`config.mk`:
```
export PLATFORM = asap7
export DESIGN_NAME = agc_run_ctrl
export DESIGN_NICKNAME = d
export VERILOG_FILES = /design/src/rtl/agc_run_ctrl_pkg.sv /design/src/rtl/agc_run_ctrl_halt_filter.sv /design/src/rtl/agc_run_ctrl.sv
export SDC_FILE = /design/constraint.sdc
export NUM_CORES = 1
export LEC_CHECK = 0
export BUFFER_PORTS_ARGS = -buffer_cell BUFx3_ASAP7_75t_R
export CAP_MARGIN = 20
export CORE_MARGIN = 1
export CORE_UTILIZATION = 53
export CORNER = WC
export DETAILED_ROUTE_END_ITERATION = 8
export MAX_ROUTING_LAYER = M5
export PLACE_DENSITY_LB_ADDON = 0.15
export SYNTH_ARGS = -nofsm -noshare
export SYNTH_HDL_FRONTEND = slang
export SYNTH_SLANG_ARGS = --single-unit
```
`constraint.sdc`:
```
# times in ps, capacitances in fF
create_clock -name clock -period 580 [get_ports clock]
set_clock_uncertainty 15 [all_clocks]
set_input_delay 174 -clock clock [delete_from_list [all_inputs] [get_ports clock]]
set_output_delay 174 -clock clock [all_outputs]
set_load 5 [all_outputs]
```
`src/rtl/agc_run_ctrl_pkg.sv`:
```
// Shared types and helpers for the AGC run controller: FSM state encoding
// and a saturating increment used by the cycle and stall counters.
package agc_run_pkg;

  typedef enum logic [2:0] {
    RS_IDLE    = 3'd0,
    RS_HOLD    = 3'd1,
    RS_RUN     = 3'd2,
    RS_DONE    = 3'd3,
    RS_TIMEOUT = 3'd4
  } run_state_t;

  localparam int SAT_W = 64;

  // Callers zero-extend narrower counters and pass their own all-ones ceiling.
  function automatic logic [SAT_W-1:0] sat_inc(input logic [SAT_W-1:0] value,
                                               input logic [SAT_W-1:0] max_value);
    logic [SAT_W-1:0] result;
    if (value >= max_value) begin
      result = max_value;
    end else begin
      result = value + 64'd1;
    end
    return result;
  endfunction

endpackage

```
`src/rtl/agc_run_ctrl_halt_filter.sv`:
```
// Per-core halt glitch filter: halt_in must stay high for HALT_FILTER enabled
// cycles before the sticky halted flag sets; only clear drops the flag.
module agc_halt_filter #(
  parameter int HALT_FILTER = 2
) (
  input  logic clock,
  input  logic reset_n,
  input  logic clear,
  input  logic enable,
  input  logic halt_in,
  output logic halted_out,
  output logic halted_next
);

  localparam int FW = $clog2(HALT_FILTER + 1);
  localparam logic [FW-1:0] F_MAX = FW'(HALT_FILTER);

  logic [FW-1:0] cnt_r;
  logic [FW-1:0] cnt_s;
  logic          halted_r;
  logic          halted_s;

  // Next filter count and flag; the count parks at F_MAX while halt holds.
  always_comb begin
    cnt_s    = cnt_r;
    halted_s = halted_r;
    if (clear) begin
      cnt_s    = '0;
      halted_s = 1'b0;
    end else if (enable) begin
      if (!halt_in) begin
        cnt_s = '0;
      end else if (cnt_r != F_MAX) begin
        cnt_s = cnt_r + FW'(1'b1);
      end else begin
        cnt_s = cnt_r;
      end
      if (cnt_s == F_MAX) begin
        halted_s = 1'b1;
      end else begin
        halted_s = halted_r;
      end
    end else begin
      cnt_s    = cnt_r;
      halted_s = halted_r;
    end
  end

  // Filter state registers.
  always_ff @(posedge clock or negedge reset_n) begin
    if (!reset_n) begin
      cnt_r    <= '0;
      halted_r <= 1'b0;
    end else begin
      cnt_r    <= cnt_s;
      halted_r <= halted_s;
    end
  end

  assign halted_out  = halted_r;
  assign halted_next = halted_s;

endmodule

```
`src/rtl/agc_run_ctrl.sv`:
```
// AGC run controller: holds the cores in reset, runs them until every core
// has a filtered halt or the watchdog expires, and accounts cycles and stalls.
module agc_run_ctrl
  import agc_run_pkg::*;
#(
  parameter int NUM_CORES      = 1,
  parameter int RESET_HOLD     = 4,
  parameter int HALT_FILTER    = 2,
  parameter int TIMEOUT_CYCLES = 100000,
  parameter int CNT_W          = 32
) (
  input  logic                 clock,
  input  logic                 reset_n,
  input  logic                 start,
  input  logic                 abort,
  input  logic [NUM_CORES-1:0] halt,
  input  logic [NUM_CORES-1:0] stall,
  output logic                 core_reset_n,
  output logic                 running,
  output logic                 done,
  output logic                 timed_out,
  output logic [NUM_CORES-1:0] halted_mask,
  output logic [CNT_W-1:0]     cycle_count,
  output logic [CNT_W-1:0]     stall_count
);

  localparam int HOLD_W = (RESET_HOLD > 1) ? $clog2(RESET_HOLD) : 1;
  localparam logic [HOLD_W-1:0] HOLD_LAST = HOLD_W'(RESET_HOLD - 1);
  localparam logic [CNT_W-1:0]  CNT_MAX   = {CNT_W{1'b1}};
  localparam logic [CNT_W-1:0]  TO_VAL    = CNT_W'(TIMEOUT_CYCLES);
  localparam bit                WDOG_EN   = (TIMEOUT_CYCLES != 32'sd0);
  localparam longint TO_LIMIT = (CNT_W >= 63) ? 64'sh7FFF_FFFF_FFFF_FFFF
                                              : ((64'sd1 <<< CNT_W) - 64'sd1);

  if (NUM_CORES < 1 || RESET_HOLD < 1 || HALT_FILTER < 1 || CNT_W < 1 || CNT_W > SAT_W ||
      TIMEOUT_CYCLES < 0 || longint'(TIMEOUT_CYCLES) > TO_LIMIT) begin : g_param_check
    $error("agc_run_ctrl: illegal parameter combination");
  end

  run_state_t             state_r;
  run_state_t             state_s;
  logic [HOLD_W-1:0]      hold_cnt_r;
  logic [CNT_W-1:0]       cycle_r;
  logic [CNT_W-1:0]       stall_r;
  logic [CNT_W-1:0]       cycle_inc_s;
  logic [CNT_W-1:0]       stall_inc_s;
  logic [NUM_CORES-1:0]   halted_next_s;
  logic                   start_ok_s;
  logic                   run_act_s;
  logic                   hold_act_s;
  logic                   timeout_hit_s;

  assign start_ok_s  = start && !abort &&
                       (state_r == RS_IDLE || state_r == RS_DONE || state_r == RS_TIMEOUT);
  assign run_act_s   = (state_r == RS_RUN) && !abort;
  assign hold_act_s  = (state_r == RS_HOLD) && !abort;
  assign cycle_inc_s = CNT_W'(sat_inc(SAT_W'(cycle_r), SAT_W'(CNT_MAX)));
  assign stall_inc_s = CNT_W'(sat_inc(SAT_W'(stall_r), SAT_W'(CNT_MAX)));
  // The watchdog compares the post-increment count, so it fires after exactly TO_VAL RUN cycles.
  assign timeout_hit_s = WDOG_EN && (cycle_inc_s == TO_VAL);

  for (genvar i = 0; i < NUM_CORES; i++) begin : g_filt
    agc_halt_filter #(
      .HALT_FILTER(HALT_FILTER)
    ) u_filt (
      .clock      (clock),
      .reset_n    (reset_n),
      .clear      (start_ok_s),
      .enable     (run_act_s),
      .halt_in    (halt[i]),
      .halted_out (halted_mask[i]),
      .halted_next(halted_next_s[i])
    );
  end

  // FSM state register.
  always_ff @(posedge clock or negedge reset_n) begin
    if (!reset_n) begin
      state_r <= RS_IDLE;
    end else begin
      state_r <= state_s;
    end
  end

  // Next-state logic; abort overrides everything, all-halted beats the watchdog.
  always_comb begin
    state_s = state_r;
    if (abort) begin
      state_s = RS_IDLE;
    end else begin
      case (state_r)
        RS_IDLE, RS_DONE, RS_TIMEOUT: begin
          if (start) state_s = RS_HOLD;
          else       state_s = state_r;
        end
        RS_HOLD: begin
          if (hold_cnt_r == HOLD_LAST) state_s = RS_RUN;
          else                         state_s = RS_HOLD;
        end
        RS_RUN: begin
          if (&halted_next_s)     state_s = RS_DONE;
          else if (timeout_hit_s) state_s = RS_TIMEOUT;
          else                    state_s = RS_RUN;
        end
        default: state_s = RS_IDLE;
      endcase
    end
  end

  // Status outputs decoded straight from the state register.
  always_comb begin
    core_reset_n = 1'b0;
    running      = 1'b0;
    done         = 1'b0;
    timed_out    = 1'b0;
    case (state_r)
      RS_RUN: begin
        core_reset_n = 1'b1;
        running      = 1'b1;
      end
      RS_DONE: begin
        core_reset_n = 1'b1;
        done         = 1'b1;
      end
      RS_TIMEOUT: begin
        core_reset_n = 1'b1;
        timed_out    = 1'b1;
      end
      default: core_reset_n = 1'b0;
    endcase
  end

  // Hold timer and run accounting; values freeze outside RUN and survive abort.
  always_ff @(posedge clock or negedge reset_n) begin
    if (!reset_n) begin
      hold_cnt_r <= '0;
      cycle_r    <= '0;
      stall_r    <= '0;
    end else if (start_ok_s) begin
      hold_cnt_r <= '0;
      cycle_r    <= '0;
      stall_r    <= '0;
    end else if (run_act_s) begin
      cycle_r <= cycle_inc_s;
      if (|stall) stall_r <= stall_inc_s;
    end else if (hold_act_s) begin
      hold_cnt_r <= hold_cnt_r + HOLD_W'(1'b1);
    end
  end

  assign cycle_count = cycle_r;
  assign stall_count = stall_r;

endmodule

```
==> impl_metrics.toml, run 1 <==
[status]
status = "finished, violations left"
violations = "setup timing"

[placement]
pre_cts_ws_ps = -43.00
placement.io_buffers = 74
dp_hpwl_mm = 1.264
gp_congestion = 0.6784

[routing]
drt-total-wl_mm = 1.690
drc = 0
via_per_inst = 7.229
vias = 6000
dr.first_iter.drc_count = 170
dr.pass1.iters = 4
routedWlPerCell_um = 2.036
top_layer_used = "M5"
wl_m4_um = 180
wl_m3_um = 831
ant_nets = 0
wirelength_m2_um = 625

[critical_path]
worstRegToRegCells = 8
cp.arrival_ps = 660
cp-start-kind = "register"
endpoint = "state_r[2]"
crit_fanout = 5
r2r-end = "state_r[2]"
crit_type = "register to register"
r2r_setup_slack_ps = -30
crit_start = "cycle_count[2]"
crit_path_end_kind = "register"
cp.required_ps = 630
r2r-start = "cycle_count[2]"

[global_route]
grt_pass1_wl_mm = 2.708
first_global_vias = 5563
globalRouteOverflowTotal = 0
grtUsageTotal_pct = 14.90
grt_max_degree = 51

[timing]
relSlewSlack_pct = 42.10
worst_pin_slew_ps = 185.3
period_share_pct = 105.2
setup_slack_ps = -30.16
max_freq_mhz = 1639
fin_crit_ps = 610.2
maxSlewViolCount = 0
hold_violations = 0
rsz0062_at_grt = "true"
setup_viol = 2
timing.hold.ws_ps = 67.92

[clock_tree]
cts-root-buf = "BUFx4"
cts_max_path_buffers = 2
postCtsHoldBufs = 0
htree_levels = 3
clkTransAtPathRegs_ps = 36
cts_tree = "done"
numCtsBuffers = 9
clk_latency_ps = 93
clock-sinks = 72

[power]
p_switching_mw = 0.06795
power_density_nw_per_um2 = 2230
p_leak_nw = 1166
power_frac_comb_pct = 22.1
power_frac_seq_pct = 38.0
switching_share_pct = 35.11
p_clk_share_pct = 39.9
power.internal_mw = 0.1244
ir_drop_mv = 1.199

[floorplan]
core.rowCount = 42
ios = 75
core-area_um2 = 131.0
die_area_um2 = 184.6
fp.dieH_um = 13.59
fp.dieW_um = 13.59
initial_utilization_pct = 54.32

[logic_synthesis]
synthDominantCellAreaShare_pct = 38.34
syn_area_per_cell_um2 = 0.1267
yosysSeqAreaShare_pct = 38.34
synthCells = 562
ys_warn_count = 1
netlist_area_um2 = 71.18
yosysTopAreaCell = "DFFASRHQNx1"
synth_area_leaders = "DFFASRHQNx1 38%, AO21x1 6.8%, BUFx2 6.7%"
synth_cell_types = 35
ys_ff_latch = 72

[run]
cap_violations = 0

[layout]
synthToLayoutAreaGrowth_pct = 21.94
nets = 747
insertedDiodeCount = 0
nFillCells = 762
drive_gt1_share_pct = 34.99

[min_path]
hold_path_class = "primary input to asynchronous set/reset pin"
==> kinds of logic after synthesis <==
logic type | count (synthesis) | synth area share [%]
AOI/OAI and AO/OA | 160 | 24.19
and+or+nand+nor | 169 | 22.57
DFF | 72 | 38.34
buffers and inverters | 150 | 12.58
other | 1 | 0.06145
xor gates and xnor gates | 10 | 2.253
==> registers in the layout, summed over array words and instances (netlist names) <==
register / cells
g_filt.u_filt.cnt_r: 2
cycle_count: 32
hold_cnt_r: 2
stall_count: 32
g_filt.u_filt.halted_out: 1
state_r: 3
==> power groups by stage <==
stage	Sequential [mW]	Combinational [mW]	Clock, mW
final	0.0736	0.0428	0.0772
after global routing	0.0738	0.0449	0.0809
after CTS	0.0736	0.0425	0.0772
after detailed placement	0.0756	0.0419	0
after global placement	0.0754	0.0417	0
after floorplan	0.0757	0.0295	0
==> per-stage QoR <==
step	setup TNS, ps	instances	power (mW)	util, %	instance area [µm²]
global placement	-32.03	806	0.1171	64.31	84.27
global route	-112.9	830	0.1996	66.23	86.79
CTS	-39.46	825	0.1933	65.82	86.26
finish	-49.28	830	0.1935	66.23	86.79
detailed placement	-51.46	806	0.1175	64.31	84.27
floorplan	-603.8	633	0.1052	-	74.72
==> critical path: stages (launching register included) <==
cell and delay (ps):
DFFASRHQNx1 98, OR5x1 90, BUFx3 37, OR4x2 81
OR4x1 64, XNOR2x2 49, AND5x1 57, AND4x1 56
AO21x1 35
==> Yosys cell counts, drive strengths merged <==
library cell / number
INV: 77
BUF: 73
DFFASRHQN: 72
AO21: 55
OR3: 47
OAI21: 40
AO32: 24
NOR2: 21
OR2: 21
OR4: 19
OA211: 18
AND3: 17
NAND2: 15
OA21: 11
OR5: 10
XNOR2: 9
AOI21: 7
AND2: 6
AND5: 5
AND4: 4
NOR3: 4
AOI211: 2
AOI221: 2
AOI22: 1
TIEHI: 1
XOR2: 1
==> placed cells by master (no fill, tap or decap), drive strengths merged, types with 7 or more instances in the layout <==
cell / instances
AO21: 55
XNOR2: 9
AO32: 24
OR3: 47
AND3: 17
OR2: 21
NAND2: 15
OAI21: 40
NOR2: 21
OR5: 10
OA21: 11
AOI21: 7
BUF: 184
OR4: 19
TIEHI: 72
OA211: 18
DFFASRHQN: 72
INV: 79
==> routing by layer <==
| metal | vias to the layer above | global-route usage, % |
|---|---|---|
| M6 | 0 | - |
| M2 | 3272 | 27.55 |
| M7 | - | - |
| M1 | 2216 | - |
| M5 | 0 | 3.078 |
| M4 | 58 | 2.087 |
| M3 | 454 | 23.04 |
==> worst min path at each step <==
| stage | slack, ps | endpoint | from | cells after the start |
|---|---|---|---|---|
| floorplan | 73 | stall_count[25] | stall_count[25] | 1 |
| global placement | 77 | stall_count[25] | stall_count[25] | 1 |
| detailed placement | 81 | stall_count[25] | stall_count[25] | 1 |
| CTS | 70 | stall_count[5] | reset_n | 1 |
| global route | 67 | stall_count[5] | reset_n | 1 |
| finish | 68 | stall_count[5] | reset_n | 1 |
==> final cells by class <==
| type | instances | area, µm² | area share, % |
|---|---|---|---|
| inverter | 77 | 3.397 | 3.914 |
| timing repair buffer | 170 | 13.85 | 15.96 |
| tie | 72 | 3.149 | 3.628 |
| tap | 84 | 2.449 | 2.822 |
| clock inverter | 2 | 0.1458 | 0.1680 |
| multi-input combinational | 339 | 34.99 | 40.32 |
| clock buffer | 14 | 1.516 | 1.747 |
| sequential | 72 | 27.29 | 31.45 |
==> what timing repair did <==
action | in CTS | in global routing
resized for setup | 1 | 5
setup buffers | 3 | 5
hold endpoints to repair | 0 | 0
pin swaps | 7 | 5
setup endpoints to repair | 3 | 19
cloned | 0 | 0
(Power assumes the default switching activity.)
==> run 2, diff against run 1 <==
Settings changed: PLACE_DENSITY from default to 0.79, PLACE_DENSITY_LB_ADDON 0.15 to default, SYNTH_HIERARCHICAL from default to 1, SYNTH_MINIMUM_KEEP_SIZE from default to 0.
==> run 2 against run 1 <==
The flow still finishes with violations (setup timing). Cell count up 0.72%. Clock power up 6.7%. Via count down 1.8%. Synthesized area down 1.0%. Sequential power down 4.1%. First-iteration DRC count down 32%. Non-clock buffer count up 7. Total power down 3.6%. Global-route usage down 0.37 points. Count of clock-buffer cells in the layout down 1. Wire length down 4.2%. Sequential share of layout area down 0.23 points. Largest power group unchanged.
==> impl_metrics.toml, run 2 <==
[status]
status = "finished, violations left"
violations = "setup timing"

[layout]
insertedDiodeCount = 0
final_common_cell = "BUFx2"
seqCellArea_um2 = 27.29
multiInputGateArea_um2 = 34.64
drive_gt1_share_pct = 38.96
synthToLayoutAreaGrowth_pct = 24.08
nets = 753
final_cell_mix = "95 x BUFx2, 80 x BUFx3, 78 x INVx1, 72 x DFFASRHQNx1, 72 x TIEHIx1"
finalCoreUtilization_pct = 67.04
nFillCells = 694

[timing]
hold_violations = 0
fin_crit_ps = 623.5
maxSlewViolCount = 0
max_freq_mhz = 1604
setup_viol = 3
rsz0062_at_grt = "true"
setup_slack_ps = -43.51
period_share_pct = 107.5
relSlewSlack_pct = 34.09
worst_pin_slew_ps = 210.9

[logic_synthesis]
yosys-top-cells-count = "81 x INVx1, 72 x DFFASRHQNx1, 44 x OR3x1, 42 x AO21x1, 36 x BUFx2"
synthDominantCellAreaShare_pct = 38.73
syn_area_per_cell_um2 = 0.1293
ys_warn_count = 33
yosysMostFrequentCell = "INVx1"
synthCells = 545
yosysSeqAreaShare_pct = 38.73
synth_area_leaders = "DFFASRHQNx1 39%, OR3x1 5.5%, AO21x1 5.2%"
yosysTopAreaCell = "DFFASRHQNx1"
netlist_area_um2 = 70.47
async_flop_share_pct = 100.0
synth_cell_types = 35
synth_flop_cell = "DFFASRHQNx1"
ys_ff_latch = 72

[global_route]
grtUsageTotal_pct = 14.52
grt_max_degree = 33
globalRouteOverflowTotal = 0
first_global_vias = 5411
grt_pass1_wl_mm = 2.612

[critical_path]
crit_fanout = 4
cp-start-kind = "register"
crit_type = "register to register"
cp.arrival_ps = 676
worstRegToRegCells = 12
crit_path_end_kind = "register"
cp.required_ps = 632

[placement]
placement.io_buffers = 74
gp_congestion = 0.6614
dp_hpwl_mm = 1.223

[run]
cap_violations = 0

[clock_tree]
clkTransAtPathRegs_ps = 35
clk_latency_ps = 93
cts_max_path_buffers = 2
htree_levels = 3
clock-sinks = 72
cts-root-buf = "BUFx4"
postCtsHoldBufs = 0
cts_tree = "done"
numCtsBuffers = 9

[power]
power.total_mw = 0.1867
p_leak_nw = 1163
ir_drop_mv = 1.262
power_frac_comb_pct = 18.0
power_frac_seq_pct = 37.8
switching_share_pct = 34.12
p_switching_mw = 0.06368
p_clk_share_pct = 44.1
power_density_nw_per_um2 = 2135
power.internal_mw = 0.1218

[floorplan]
ios = 75
die_area_um2 = 183.1
fp.dieH_um = 13.53
core-area_um2 = 130.4
core.rowCount = 42
fp.dieW_um = 13.53
initial_utilization_pct = 54.02

[routing]
top_layer_used = "M5"
vias = 5893
dr.pass1.iters = 4
wirelength_m2_um = 565
wl_m4_um = 211
ant_nets = 0
routedWlPerCell_um = 1.937
wl_m3_um = 796
via_per_inst = 7.049
drc = 0
drt-total-wl_mm = 1.619
dr.first_iter.drc_count = 115

[min_path]
hold_path_class = "primary input to asynchronous set/reset pin"
==> run 2: changes by cell type in the layout (fill, tap and decap cells not counted), sizes merged, moves of 5 or more <==
| cell | previous run | this run |
|---|---|---|
| AO21 | 55 | 42 |
| BUF | 184 | 190 |
| AND3 | 17 | 12 |
| INV | 79 | 87 |
| OA21 | 11 | 26 |
| OA211 | 18 | 29 |
| AO32 | 24 | 10 |
| OAI22 | 0 | 5 |
| OAI21 | 40 | 29 |
==> run 2: power groups by stage <==
stage	Combinational, mW	Sequential (mW)	Clock (mW)
after floorplan	0.0227	0.0724	0
after global placement	0.0324	0.0725	0
after detailed placement	0.0328	0.0725	0
after CTS	0.0333	0.0706	0.0830
after global routing	0.0354	0.0708	0.0867
final	0.0337	0.0706	0.0824
==> run 2: layer usage <==
metal | GRT usage, % | vias up
M1 | - | 2201
M2 | 26.22 | 3169
M3 | 22.55 | 468
M4 | 2.605 | 55
M5 | 3.024 | 0
M6 | - | 0
M7 | - | -
==> run 2: kinds of logic after synthesis <==
kind of cell           count (synthesis)  share of synthesized area, %
other                                  2                        0.1241
flip-flops                            72                         38.73
buffers and inverters                140                         12.27
AND/OR/NAND/NOR                      165                         22.43
XOR/XNOR                               7                         1.614
AO/OA/AOI/OAI                        159                         24.83
==> run 2: area by class of cell <==
cell class / count / share of cell area [%]
Multi-Input combinational cell: 331 / 39.62
Clock buffer: 13 / 1.801
Timing Repair Buffer: 177 / 16.34
Clock inverter: 3 / 0.3001
Inverter: 84 / 4.319
Tap cell: 84 / 2.801
Sequential cell: 72 / 31.22
Tie cell: 72 / 3.602
==> run 2: worst max-delay path, cell delays in order, from the launching register on <==
cell,delay [ps]
DFFASRHQNx1,115
OR3x1,61
AOI21x1,27
NAND2x1,23
INVx2,17
INVx2,12
OA21x2,29
OR5x1,62
OR5x1,68
AOI21x1,26
AND5x2,52
AND5x1,54
OA211x2,39
==> run 2: repair_timing <==
item / CTS / global route
gates resized for setup: 3 / 1
setup buffers: 4 / 2
pin swaps: 8 / 6
endpoints found under the setup margin: 12 / 9
==> run 2: per-stage QoR <==
stage	instance area [µm²]	hold WS, ps	setup TNS, ps	setup slack [ps]	std cells
2_1_floorplan	74.17	68.97	-770.8	-174.8	615
5_1_grt	87.44	72.87	-109.6	-61.06	836
3_5_place_dp	85.06	75.65	-1310	-98.72	814
6_report	87.44	74.86	-56.68	-43.51	836
4_1_cts	87.23	75.45	-57.40	-44.69	834
3_3_place_gp	85.06	73.76	-1138	-89.11	814
==> run 2: worst paths after layout <==
check,start,to,slack (ps)
setup / recovery,state_r[1],state_r[2],-44
hold / removal,reset_n,g_filt[0].u_filt/cnt_r[1],75
setup reg to reg,state_r[1],state_r[2],-44
hold reg to reg,cycle_count[31],cycle_count[31],76
max in group asynchronous,reset_n,stall_count[5],341
min in group clock,cycle_count[31],cycle_count[31],76
==> run 3, diff against run 2 <==
Settings changed: TNS_END_PERCENT from default to 50.
==> run 3 against run 2 <==
The flow still finishes with violations (setup timing). Register-to-register slack about the same. Clock power decreased by 1%. Sequential cell count unchanged. Sequential share of layout area decreased by 0.10 points. Non-clock buffer count increased by 2. Maximum frequency increased by 0.10%. Total power decreased by 0.44%. Sequential power about the same. Die area unchanged. First-iteration DRC count increased by 10%. Critical path type unchanged. Critical endpoint unchanged. Largest cell class unchanged.
==> impl_metrics.toml, run 3 (synthesis results as in run 2) <==
[timing]
setup_slack_ps = -42.87
worst_pin_slew_ps = 205.1
maxSlewViolCount = 0
hold_violations = 0
max_freq_mhz = 1605
fin_crit_ps = 622.9
tns_ps = -68.84
rsz0062_at_grt = "true"
relSlewSlack_pct = 35.91
period_share_pct = 107.4
timing.hold.ws_ps = 73.98
setup_viol = 3

[clock_tree]
cts-root-buf = "BUFx4"
htree_levels = 3
postCtsHoldBufs = 0
clock-sinks = 72
cts_max_path_buffers = 2
clkTransAtPathRegs_ps = 36
numCtsBuffers = 9
clk_latency_ps = 94
cts_tree = "done"

[global_route]
first_global_vias = 5466
grt_max_degree = 45
grt_pass1_wl_mm = 2.645
grtUsageTotal_pct = 14.76
globalRouteOverflowTotal = 0

[layout]
finalCoreUtilization_pct = 67.26
synthToLayoutAreaGrowth_pct = 24.50
fin_area_um2 = 87.73
final_cell_mix = "92 x BUFx2, 85 x BUFx3, 78 x INVx1, 72 x DFFASRHQNx1, 72 x TIEHIx1"
layoutNonFillerInstCount = 837
insertedDiodeCount = 0
drive_gt1_share_pct = 39.18
nets = 755
final_common_cell = "BUFx2"
nFillCells = 677

[routing]
routedWlPerCell_um = 1.963
via_per_inst = 7.081
drc = 0
drt-total-wl_mm = 1.643
ant_nets = 0
dr.first_iter.drc_count = 127
vias = 5927
dr.pass1.iters = 4

[power]
p_switching_mw = 0.06193
p_leak_nw = 1177
switching_share_pct = 33.32
p_clk_share_pct = 43.8
power.total_mw = 0.1858
power_density_nw_per_um2 = 2118
power.internal_mw = 0.1227
ir_drop_mv = 0.9987
power_frac_comb_pct = 18.2
power_frac_seq_pct = 38.0

[critical_path]
crit_slowest_cell = "DFFASRHQNx1"
max_stage_delay_ps = 116
crit_fanout = 4
crit_type = "register to register"
cp-start-kind = "register"
cp.arrival_ps = 675
worstPathCellList = "OR3x1 > AOI21x1 > NAND2x1 > INVx2 > INVx2 > OA21x2 > OR5x1 > OR5x1 > AOI21x1 > AND5x2 > AND5x1 > OA211x2"
cp.required_ps = 632
r2r_setup_slack_ps = -43
crit_path_end_kind = "register"

[run]
cap_violations = 0

[floorplan]
ios = 75
core.rowCount = 42
initial_utilization_pct = 54.02
core-area_um2 = 130.4
fp.dieW_um = 13.53
fp.dieH_um = 13.53
die_area_um2 = 183.1

[placement]
pre_cts_ws_ps = -98.49
placement.io_buffers = 74
gp_congestion = 0.6885
dpl.cell_count = 811
placed_area_um2 = 84.96
dp_hpwl_mm = 1.232

[status]
violations = "setup timing"
status = "finished, violations left"

[min_path]
hold_path_class = "primary input to asynchronous set/reset pin"
run 3: power groups by stage:
stage | clock network [mW] | logic, mW | registers [mW]
6_report | 0.0815 | 0.0338 | 0.0706
3_3_place_gp | 0 | 0.0325 | 0.0724
3_5_place_dp | 0 | 0.0329 | 0.0725
4_1_cts | 0.0813 | 0.0333 | 0.0706
5_1_grt | 0.0853 | 0.0355 | 0.0708
2_1_floorplan | 0 | 0.0227 | 0.0724
run 3: timing repair:
item | CTS | global route
gates resized for setup | 3 | 4
setup buffers | 2 | 10
setup endpoints to repair | 14 | 26
pin swaps | 5 | 11
run 3: final cells by class:
type	count	area [µm²]	share of cell area (%)
clock buffer	14	1.677	1.911
inverter	84	3.776	4.304
clock inverter	1	0.08748	0.09972
tie	72	3.149	3.590
timing repair buffer	179	14.55	16.59
sequential	72	27.29	31.11
multi-input combinational	331	34.74	39.60
tap	84	2.449	2.792
run 3: path summary, 6_finish.rpt:
| kind | from | end | depth (start not counted) |
|---|---|---|---|
| setup / recovery | state_r[1] | state_r[2] | 12 |
| hold / removal | reset_n | stall_count[31] | 1 |
| setup reg to reg | state_r[1] | state_r[2] | 12 |
| hold reg to reg | stall_count[31] | stall_count[31] | 1 |
| max in group asynchronous | reset_n | cycle_count[21] | 2 |
| min in group clock | stall_count[31] | stall_count[31] | 1 |
run 3: worst max-delay path: cells and delay by family (launching register included):
| family | cells | cell delay (ps) |
|---|---|---|
| simple gates | 6 | 316 |
| compound gates | 4 | 121 |
| flops | 1 | 116 |
| buf+inv | 2 | 29 |
run 3: metal layers:
metal	wire, µm	GRT usage (%)	up-vias	part of all wire [%]
M3	818	22.59	473	50
M6	0	-	0	0
M4	194	2.296	73	12
M7	0	-	-	0
M5	61	3.555	0	3.7
M1	-	-	2204	-
M2	568	26.91	3177	35
